$ cat src/rtl/band_scan_selector.sv
// Registered CHANNELS-way selector with a manual mode and a dwell-timed scan mode.
// Optional channel masking in scan/manual is enabled by defining BAND_SCAN_SKIP_EN.
module band_scan_selector #(
    parameter int WIDTH    = 4,
    parameter int CHANNELS = 8,
    parameter int SEL_W    = 3,
    parameter int DWELL    = 16
) (
    input  logic                      clk,
    input  logic                      rst,
    input  logic [CHANNELS*WIDTH-1:0] in_bus,
    input  logic                      mode,
    input  logic [SEL_W-1:0]          ctrl,
    input  logic                      hold,
`ifdef BAND_SCAN_SKIP_EN
    input  logic [CHANNELS-1:0]       ch_mask,
`endif
    output logic [WIDTH-1:0]          out,
    output logic [SEL_W-1:0]          out_sel,
    output logic                      out_valid,
    output logic                      wrap
);

    localparam int              DW_W       = (DWELL > 1) ? $clog2(DWELL) : 1;
    localparam logic [DW_W-1:0] DWELL_LAST = DW_W'(DWELL - 1);
    localparam logic [SEL_W:0]  CH_LIM     = (SEL_W + 1)'(CHANNELS);

    typedef enum logic {MANUAL = 1'b0, SCAN = 1'b1} state_t;

    state_t            state_q, state_d;
    logic [DW_W-1:0]   dwell_q, dwell_d;
    logic [WIDTH-1:0]  out_q, out_d;
    logic [SEL_W-1:0]  out_sel_q, out_sel_d;
    logic              out_valid_q, out_valid_d;
    logic              wrap_q, wrap_d;

    logic [SEL_W-1:0]  nxt_idx;
    logic [SEL_W-1:0]  first_idx;
    logic              nxt_wrap;
    logic              any_en;
    logic              cur_ok;
    logic              ctrl_ok;

    function automatic logic [WIDTH-1:0] chan_at(input logic [SEL_W-1:0] idx);
        chan_at = '0;
        for (int k = 0; k < CHANNELS; k++) begin
            if (idx == SEL_W'(k)) chan_at = in_bus[k*WIDTH +: WIDTH];
        end
    endfunction

`ifdef BAND_SCAN_SKIP_EN
    function automatic logic mask_at(input logic [SEL_W-1:0] idx);
        mask_at = 1'b0;
        for (int k = 0; k < CHANNELS; k++) begin
            if (idx == SEL_W'(k)) mask_at = ch_mask[k];
        end
    endfunction

    // Searches run from the far end so the nearest enabled index is the last write.
    always_comb begin
        nxt_idx   = out_sel_q;
        first_idx = '0;
        for (int i = CHANNELS; i >= 1; i--) begin
            if (ch_mask[(int'(out_sel_q) + i) % CHANNELS])
                nxt_idx = SEL_W'((int'(out_sel_q) + i) % CHANNELS);
        end
        for (int k = CHANNELS - 1; k >= 0; k--) begin
            if (ch_mask[k]) first_idx = SEL_W'(k);
        end
    end

    assign nxt_wrap  = (nxt_idx <= out_sel_q);
    assign any_en    = |ch_mask;
    assign cur_ok    = mask_at(out_sel_q);
    assign ctrl_ok   = ({1'b0, ctrl} < CH_LIM) && mask_at(ctrl);
    assign out_valid = out_valid_q && ((state_q == MANUAL) || cur_ok);
`else
    assign nxt_idx   = (out_sel_q == SEL_W'(CHANNELS - 1)) ? '0 : out_sel_q + SEL_W'(1);
    assign first_idx = '0;
    assign nxt_wrap  = (nxt_idx == '0);
    assign any_en    = 1'b1;
    assign cur_ok    = 1'b1;
    assign ctrl_ok   = ({1'b0, ctrl} < CH_LIM);
    assign out_valid = out_valid_q;
`endif

    always_comb begin
        state_d     = state_q;
        dwell_d     = dwell_q;
        out_d       = out_q;
        out_sel_d   = out_sel_q;
        out_valid_d = out_valid_q;
        wrap_d      = 1'b0;
        if (!hold) begin
            if (!mode) begin
                state_d = MANUAL;
                dwell_d = '0;
                if (ctrl_ok) begin
                    out_d       = chan_at(ctrl);
                    out_sel_d   = ctrl;
                    out_valid_d = 1'b1;
                end else begin
                    out_valid_d = 1'b0;
                end
            end else if (state_q == MANUAL) begin
                // Entry edge shows the first channel with dwell 0, so it counts as visible cycle one.
                state_d = SCAN;
                dwell_d = '0;
                if (any_en) begin
                    out_d       = chan_at(first_idx);
                    out_sel_d   = first_idx;
                    out_valid_d = 1'b1;
                end else begin
                    out_valid_d = 1'b0;
                end
            end else if (!any_en) begin
                out_valid_d = 1'b0;
            end else if (!cur_ok || (dwell_q == DWELL_LAST)) begin
                dwell_d     = '0;
                out_d       = chan_at(nxt_idx);
                out_sel_d   = nxt_idx;
                out_valid_d = 1'b1;
                wrap_d      = nxt_wrap;
            end else begin
                dwell_d     = dwell_q + DW_W'(1);
                out_d       = chan_at(out_sel_q);
                out_valid_d = 1'b1;
            end
        end
    end

    always_ff @(posedge clk) begin
        if (rst) begin
            state_q     <= MANUAL;
            dwell_q     <= '0;
            out_q       <= '0;
            out_sel_q   <= '0;
            out_valid_q <= 1'b0;
            wrap_q      <= 1'b0;
        end else begin
            state_q     <= state_d;
            dwell_q     <= dwell_d;
            out_q       <= out_d;
            out_sel_q   <= out_sel_d;
            out_valid_q <= out_valid_d;
            wrap_q      <= wrap_d;
        end
    end

    assign out     = out_q;
    assign out_sel = out_sel_q;
    assign wrap    = wrap_q;

endmodule

$ cat config.mk
export PLATFORM = asap7
export DESIGN_NAME = band_scan_selector
export DESIGN_NICKNAME = d
export VERILOG_FILES = /design/src/rtl/band_scan_selector.sv
export SDC_FILE = /design/constraint.sdc
export NUM_CORES = 1
export LEC_CHECK = 0
export BUFFER_PORTS_ARGS = -buffer_cell BUFx4_ASAP7_75t_R
export CAP_MARGIN = 30
export CORE_ASPECT_RATIO = 1.25
export CORE_MARGIN = 3
export CORE_UTILIZATION = 50
export CORNER = BC
export DETAILED_ROUTE_END_ITERATION = 10
export MAX_ROUTING_LAYER = M5
export PLACE_DENSITY = 0.76
export SYNTH_ARGS = -nofsm -noshare
export SYNTH_HDL_FRONTEND = slang
export SYNTH_SLANG_ARGS = --single-unit
$ cat constraint.sdc
# times in ps, capacitances in fF
create_clock -name clk -period 290 [get_ports clk]
set_clock_uncertainty 15 [all_clocks]
set_input_delay 14.5 -clock clk [delete_from_list [all_inputs] [get_ports clk]]
set_output_delay 14.5 -clock clk [all_outputs]
set_load 1 [all_outputs]
==> impl_metrics.ini, run 1 <==
[outcome]
status = completed

[cts]
cts_htree_levels = 1
cts.sinks = 14
clk_latency_ps = 32
clock-root-buffer = BUFx2
post_cts_resized = 0
cts_tree = done
cts_inserted_buffers = 3
cts_max_path_buffers = 2
clkTransAtPathRegs_ps = 20

[global_route]
grt_pass1_wl_um = 1146
grt_pass1_vias = 2206
grt.overflow.total = 0
grt_max_degree = 22
grt.total_usage_pct = 6.622

[pwr]
powerDensity_mw_per_mm2 = 7957
power.total_uw = 249.1
p_leak_nw = 20.33
irDropWorstVdd_v = 0.001541

[placed_design]
place_hpwl_um = 637.9
port_buffers = 47
place_congestion = 0.5805
place_area_um2 = 30.68
pre_cts_ws_ps = 35.94
dp_cells = 327

[final_layout]
syn_to_final_growth_pct = 22.06
ff_latch_area_um2 = 4.082
mostFrequentLayoutCells = BUFx4 (47), AND2x2 (36), AO21x1 (28)
final_common_cell = BUFx4
final_cells = 335
diodes = 0
nets = 319
nFillCells = 307
finish.instance_area_um2 = 31.30
fin_util_pct = 64.98
multi_input_area_um2 = 18.71
drive_gt1_share_pct = 47.31

[floorplanning]
io_pins = 48
die_w_um = 12.41
coreArea_um2 = 48.17
dieArea_um2 = 173.7
die_h_um = 14.01
initial_core_util_pct = 53.24
rows = 28

[routing]
detail-route-antenna-nets = 0
wl_um = 763
drc = 0
wl_m2_um = 238
wl_m3_um = 358
vias_per_cell = 7.209
vias = 2415
m4_wirelength_um = 121
drtIter0Drc = 94
post_drt_wl_per_cell_um = 2.278
first_pass_iters = 4

[hold_path]
min_from = rst
min_path_cells = 4
hp-class = primary input to register
whs_endpoint = dwell_q[3]

[critical_path]
r2r-end = out[2]
r2r_cells = 6
slowest_delay_ps = 72
path_common_cell = OA211x2
crit_chain = INVx2, OA211x2, AO221x1, OA211x2, OA211x2, OA211x2
arrival_ps = 267
critPathLaunchType = register
cp-end-kind = register
crit_required_ps = 308
r2r_start = out_sel[0]
critical_path_peak_fanout = 21
critPathSlowestCell = DFFHQNx1
reg2reg_setup_slack_ps = 41
criticalPathCategory = register to register

[yosys]
syn_inst = 237
postSynthAreaPerCell_um2 = 0.1082
yosys_register_bits = 14
ys_seq_area_share_pct = 15.92
synth_top_cell_by_area = DFFHQNx1
synth_area_um2 = 25.65
yosys_warnings = 1
yosysUniqueCellTypes = 30
synth_area_leaders = DFFHQNx1 (16%), AND2x2 (12%), AO21x1 (9.6%), AO221x1 (7.4%), OA211x2 (6.8%)
synth_nets = 276
synth_top_cell_area_share_pct = 15.92

[timing]
maxSlewHeadroom_pct = 75.14
max_clock_freq_mhz = 4021
min_period_ps = 248.7
setup_tns_ps = 0
holdWs_ps = 1.355
hold_viol = 0
fin_crit_sh_pct = 85.76
setup_viol = 0
tightest_slew_ps = 79.55
rsz0062_at_grt = false
maxSlewViolCount = 0
layout_setup_ws_ps = 41.30

[flow_run]
maxCapViolCount = 0
==> power breakdown <==
group	leakage (nW)	switching, mW	internal, mW	total, mW
combinational	17.8	0.0498	0.0696	0.119
clock	0.217	0.0253	0.0222	0.0475
sequential	2.27	0.00527	0.0769	0.0821
==> kinds of logic (layout without fill, tap and decap cells) <==
family,after synthesis,in the layout,share of synthesized area (%)
compound gates,89,89,39.40
buf+inv,40,82,11.14
flops,14,14,15.92
simple gates,94,94,33.54
==> sequential cells by signal (all words and copies together), names as in the netlist <==
signal	flops
state_q	1
out_valid	1
out	4
out_sel	3
wrap	1
dwell_q	4
==> repair_timing <==
item / CTS / global route
setup buffers: 0 / 0
endpoints found under the hold margin: 3 / 0
hold buffers: 4 / 0
==> Yosys cell counts <==
cell and number:
BUFx6f 3, DFFHQNx1 14, OR2x2 3, AND2x2 36, OR4x2 1, AND4x1 4, AO22x1 11, AO221x1 13
BUFx3 4, INVx5 1, AO21x1 28, OAI21x1 1, AOI211x1 1, OR4x1 7, OR3x1 10, NOR2x1 7
AO222x2 1, NAND2x1 9, AO33x2 1, BUFx12f 1, NOR3x1 1, INVx1 19, AND3x1 14, BUFx2 8
BUFx4f 1, OA211x2 15, AND2x4 2, INVx2 3, AO32x1 8, OA21x2 10
==> layout make-up <==
class	instances	area share, %
multi-input cells	183	59.76
repair buffers	55	17.37
flip-flops and latches	14	13.04
well taps	56	5.217
inverters	23	3.540
clock buffers	4	1.071
==> metal layers <==
metal	track usage [%]	part of all wire, %
M7	-	0
M2	9.331	31
M6	-	0
M5	2.038	5.6
M3	10.28	47
M4	3.152	16
==> how the worst max path moves through the flow <==
| stage | from | to | slack [ps] |
|---|---|---|---|
| 6_report | out_sel[0] | out[2] | 41 |
| 5_1_grt | out_sel[0] | out[2] | 36 |
| 4_1_cts | out_sel[0] | out[2] | 43 |
| 3_5_place_dp | out_sel[0] | out[2] | 36 |
| 3_3_place_gp | out_sel[0] | out[2] | 39 |
| 2_1_floorplan | out_sel[2] | out[2] | 78 |
==> critical path: cells and delay by family (launching register included) <==
kind | cells | cell delay, ps
DFF | 1 | 72
buffers and inverters | 1 | 40
AOI/OAI and AO/OA | 5 | 121
No activity file was read; power rests on OpenSTA's default activity.
==> inputs of run 2 (changes only) <==
- RECOVER_POWER: default -> 25
- clock period: 290 -> 320 ps (I/O delays scaled with it)
==> run 2 against run 1 <==
Effect of this change:
- sequential share of layout area rose by 0.061 points
- setup slack improved by 36 ps
- via count rose by 0.12%
- utilization fell by 0.30 points
- worst hold slack improved by 1.3 ps
- global-route usage rose by 0.21 points
- final cell count fell by 0.60%
- critical path type unchanged
- highest routed layer unchanged
==> impl_metrics.ini, run 2 (synthesis gave the netlist of run 1 again) <==
[outcome]
status = completed

[timing]
setup_tns_ps = 0
min_period_ps = 242.8
tightest_slew_ps = 103.7
layout_setup_ws_ps = 77.23
maxSlewViolCount = 0
holdWs_ps = 2.649
fin_crit_sh_pct = 75.86
maxSlewHeadroom_pct = 67.60
max_clock_freq_mhz = 4119
setup_viol = 0
hold_viol = 0
rsz0062_at_grt = false

[final_layout]
final_common_cell = BUFx4
nets = 317
finish.instance_area_um2 = 31.16
syn_to_final_growth_pct = 21.49
drive_gt1_share_pct = 46.93
diodes = 0
nFillCells = 296
final_cells = 333
mostFrequentLayoutCells = BUFx4 (46), AND2x2 (36), AO21x1 (28)

[hold_path]
min_from = rst
hp-class = primary input to register

[critical_path]
critPathBufInv = 0
crit_family = compound AO/OA/AOI/OAI gates
critPathLaunchType = register
critical_path_peak_fanout = 16
crit_required_ps = 337
criticalPathCategory = register to register
arrival_ps = 259
slowest_delay_ps = 78
crit_start = out_sel[1]
crit_chain = AND2x2, AO22x1, AO22x1, OR4x1, OA211x2, OA211x2
critPathSlowestCell = DFFHQNx1
cp-end-kind = register
r2r_start = out_sel[1]

[pwr]
irDropWorstVdd_v = 0.001206
p_leak_nw = 20.19
p_int_uw = 152.3
pwr-share-comb_pct = 47.8
powerDensity_mw_per_mm2 = 7232
p_switching_uw = 73.02
switching_share_pct = 32.41
power.share.clock_pct = 19.3
power_frac_seq_pct = 32.9

[cts]
post-cts-setup-buffer-count = 0
cts_tree = done
cts_max_path_buffers = 2
cts_htree_levels = 1
clock-root-buffer = BUFx2
clk_latency_ps = 32
cts.sinks = 14
cts_inserted_buffers = 3
clkTransAtPathRegs_ps = 21

[global_route]
grt.overflow.total = 0
grt_pass1_vias = 2232
grt_pass1_wl_um = 1183
grt.total_usage_pct = 6.832
grt_max_degree = 22

[floorplanning]
io_pins = 48
dieArea_um2 = 173.7
die_h_um = 14.01
initial_core_util_pct = 53.24
rows = 28
coreArea_um2 = 48.17
die_w_um = 12.41

[routing]
wl_m2_um = 240
wl_um = 764
m4_wirelength_um = 124
drtIter0Drc = 120
wl_m3_um = 354
vias = 2418
drc = 0
top_layer = M5
first_pass_iters = 4
vias_per_cell = 7.261
post_drt_wl_per_cell_um = 2.294
detail-route-antenna-nets = 0

[placed_design]
place_hpwl_um = 633.8
place_area_um2 = 30.56
dp_cells = 325
pre_cts_ws_ps = 75.22
port_buffers = 47
place_congestion = 0.5892

[flow_run]
maxCapViolCount = 0
## run 2: cell types whose count changed in the layout (fill, tap and decap cells not counted)
cell,change
BUFx3,-3
BUFx2,+1
BUFx4,-1
BUFx6f,+1
## run 2: power groups by stage
stage	Sequential (mW)	Clock [mW]	Combinational (mW)
finish	0.0741	0.0435	0.108
global route	0.0742	0.0456	0.112
CTS	0.0740	0.0438	0.108
detailed placement	0.0765	0	0.106
global placement	0.0764	0	0.106
floorplan	0.0743	0	0.0810
## run 2: final timing paths
path                endpoint  slack, ps  cells after the start
setup / recovery      out[2]         77                      6
setup reg to reg      out[2]         77                      6
hold reg to reg   dwell_q[3]         25                      1
hold / removal    dwell_q[3]          3                      4
## run 2: repair_timing
action	in CTS	in global routing
resized for setup	0	0
hold buffers	4	0
endpoints found under the hold margin	3	0
## run 2: per-layer routing
| layer | global-route usage, % | up-vias |
|---|---|---|
| M1 | - | 963 |
| M2 | 10.12 | 1269 |
| M3 | 10.00 | 162 |
| M4 | 3.198 | 24 |
| M5 | 2.386 | 0 |
| M6 | - | 0 |
| M7 | - | - |
## run 2: area by class of cell
class / count / area [µm²] / area share [%]
Tap cell: 56 / 1.633 / 5.241
Sequential cell: 14 / 4.082 / 13.10
Clock buffer: 4 / 0.3353 / 1.076
Multi-Input combinational cell: 183 / 18.71 / 60.04
Inverter: 23 / 1.108 / 3.556
Timing Repair Buffer: 53 / 5.293 / 16.99
## run 2: stage by stage
stage          total power [mW]  util, %
6_report                 0.2253    64.68
5_1_grt                  0.2319    64.68
4_1_cts                  0.2254    64.74
3_5_place_dp             0.1827    63.44
3_3_place_gp             0.1827    63.44
2_1_floorplan            0.1554        -
## run 2: worst min-delay path: stages
cell	delay, ps
BUFx2	10
BUFx4	16
BUFx2	14
AOI211x1	6
==> inputs of run 3 (changes only) <==
- PLACE_DENSITY: 0.76 -> 0.79
- clock period: 320 -> 210 ps (I/O delays scaled with it)
==> run 3 against run 2 <==
Effect of this change:
- register-to-register slack worse by 75 ps
- design area rose by 7.2%
- count of clock-buffer cells in the layout unchanged
- largest power group unchanged
==> impl_metrics.ini, run 3 (synthesis gave the netlist of run 1 again) <==
[outcome]
status = completed

[cts]
cts_max_path_buffers = 2
clock-root-buffer = BUFx2
clkTransAtPathRegs_ps = 22
cts_inserted_buffers = 3
cts_tree = done
cts.sinks = 14
cts_htree_levels = 1
clk_latency_ps = 33

[pwr]
powerDensity_mw_per_mm2 = 10710
p_int_uw = 241.3
power_frac_seq_pct = 30.6
power.share.clock_pct = 19.2
irDropWorstVdd_v = 0.002770
p_switching_uw = 116.4
p_leak_nw = 23.25
pwr-share-comb_pct = 50.3
switching_share_pct = 32.55

[final_layout]
nFillCells = 283
final_cells = 357
drive_gt1_share_pct = 51.50
final_common_cell = BUFx4
nets = 341
fin_util_pct = 69.34
syn_to_final_growth_pct = 30.25
mostFrequentLayoutCells = BUFx4 (46), AND2x2 (36), AO21x1 (28)
diodes = 0

[critical_path]
arrival_ps = 225
critical_path_peak_fanout = 7
crit_family = compound AO/OA/AOI/OAI gates
critPathSlowestCell = DFFHQNx2
critPathBufInv = 1
crit_required_ps = 227
slowest_delay_ps = 52
critPathLaunchType = register
crit_chain = BUFx6f, AND2x4, AO22x1, AO22x1, OR4x1, OA211x2, OA211x2
r2r-end = out[2]
criticalPathCategory = register to register
cp-end-kind = register
r2r_start = out_sel[0]
reg2reg_setup_slack_ps = 2
r2r_cells = 7

[routing]
drtIter0Drc = 145
vias_per_cell = 7.204
wl_um = 791
detail-route-antenna-nets = 0
m4_wirelength_um = 128
wl_m3_um = 372
drc = 0
first_pass_iters = 4
post_drt_wl_per_cell_um = 2.216
vias = 2572
wl_m2_um = 242

[flow_run]
maxCapViolCount = 0

[hold_path]
min_from = in_bus[1]
min_path_cells = 3
whs_endpoint = out[1]
hp-class = primary input to register

[timing]
setup_viol = 0
setup_tns_ps = 0
maxSlewHeadroom_pct = 83.70
hold_viol = 0
max_clock_freq_mhz = 4806
layout_setup_ws_ps = 1.948
maxSlewViolCount = 0
min_period_ps = 208.1
fin_crit_sh_pct = 99.07
rsz0062_at_grt = true
tightest_slew_ps = 52.16

[placed_design]
pre_cts_ws_ps = -2.020
place_congestion = 0.5912
place_hpwl_um = 665.3
port_buffers = 47
dp_cells = 344

[floorplanning]
die_h_um = 14.01
initial_core_util_pct = 53.24
die_w_um = 12.41
coreArea_um2 = 48.17
io_pins = 48
rows = 28
dieArea_um2 = 173.7

[global_route]
grt.total_usage_pct = 6.935
grt_max_degree = 18
grt_pass1_vias = 2364
grt_pass1_wl_um = 1208
grt.overflow.total = 0
==> run 3: how the worst max path moves through the flow <==
stage | startpoint | slack [ps] | cells after the start | endpoint
final | out_sel[0] | 2 | 7 | out[2]
after global routing | out_sel[0] | -1 | 7 | out[2]
after global placement | out_sel[0] | 0.2 | 7 | out[2]
after detailed placement | out_sel[0] | -2 | 7 | out[2]
after CTS | out_sel[0] | 3 | 7 | out[2]
after floorplan | out_sel[0] | 0.04 | 7 | out_sel[2]
==> run 3: power by group through the flow <==
stage	clock network [mW]	registers, mW	logic, mW
floorplan	0	0.113	0.123
global placement	0	0.113	0.174
detailed placement	0	0.113	0.175
CTS	0.0687	0.109	0.178
global route	0.0721	0.110	0.186
finish	0.0686	0.109	0.180
==> run 3: final cells by class <==
type	count	area, µm²	share of cell area (%)
sequential	14	4.097	12.27
tap	56	1.633	4.889
clock buffer	4	0.3353	1.004
multi-input combinational	183	18.71	56.00
timing repair buffer	77	7.523	22.52
inverter	23	1.108	3.317
==> run 3: metal layers <==
metal	track usage (%)	up-vias	share of wire [%]
M5	1.992	0	6.1
M7	-	-	0
M2	9.786	1340	31
M6	-	0	0
M4	3.499	31	16
M3	10.71	190	47
M1	-	1011	-
==> run 3: stage by stage <==
step | power (mW) | hold WS [ps] | area [µm²]
2_1_floorplan | 0.2367 | -9.235 | 25.65
3_3_place_gp | 0.2871 | 9.414 | 32.40
3_5_place_dp | 0.2882 | 10.33 | 32.40
4_1_cts | 0.3554 | 0.4990 | 33.24
5_1_grt | 0.3682 | 0.7251 | 33.40
6_report | 0.3577 | 0.8422 | 33.40
==> run 3: worst reg2reg max path: stages (launching register included) <==
cell and delay (ps):
DFFHQNx2 52, BUFx6f 20, AND2x4 15, AO22x1 17, AO22x1 18, OR4x1 24, OA211x2 25, OA211x2 22
==> run 3: timing repair <==
item                       CTS  global route
gates resized for setup      0             2
hold endpoints to repair     4             0
setup buffers                0             1
hold buffers                 7             0
setup endpoints to repair    0             1
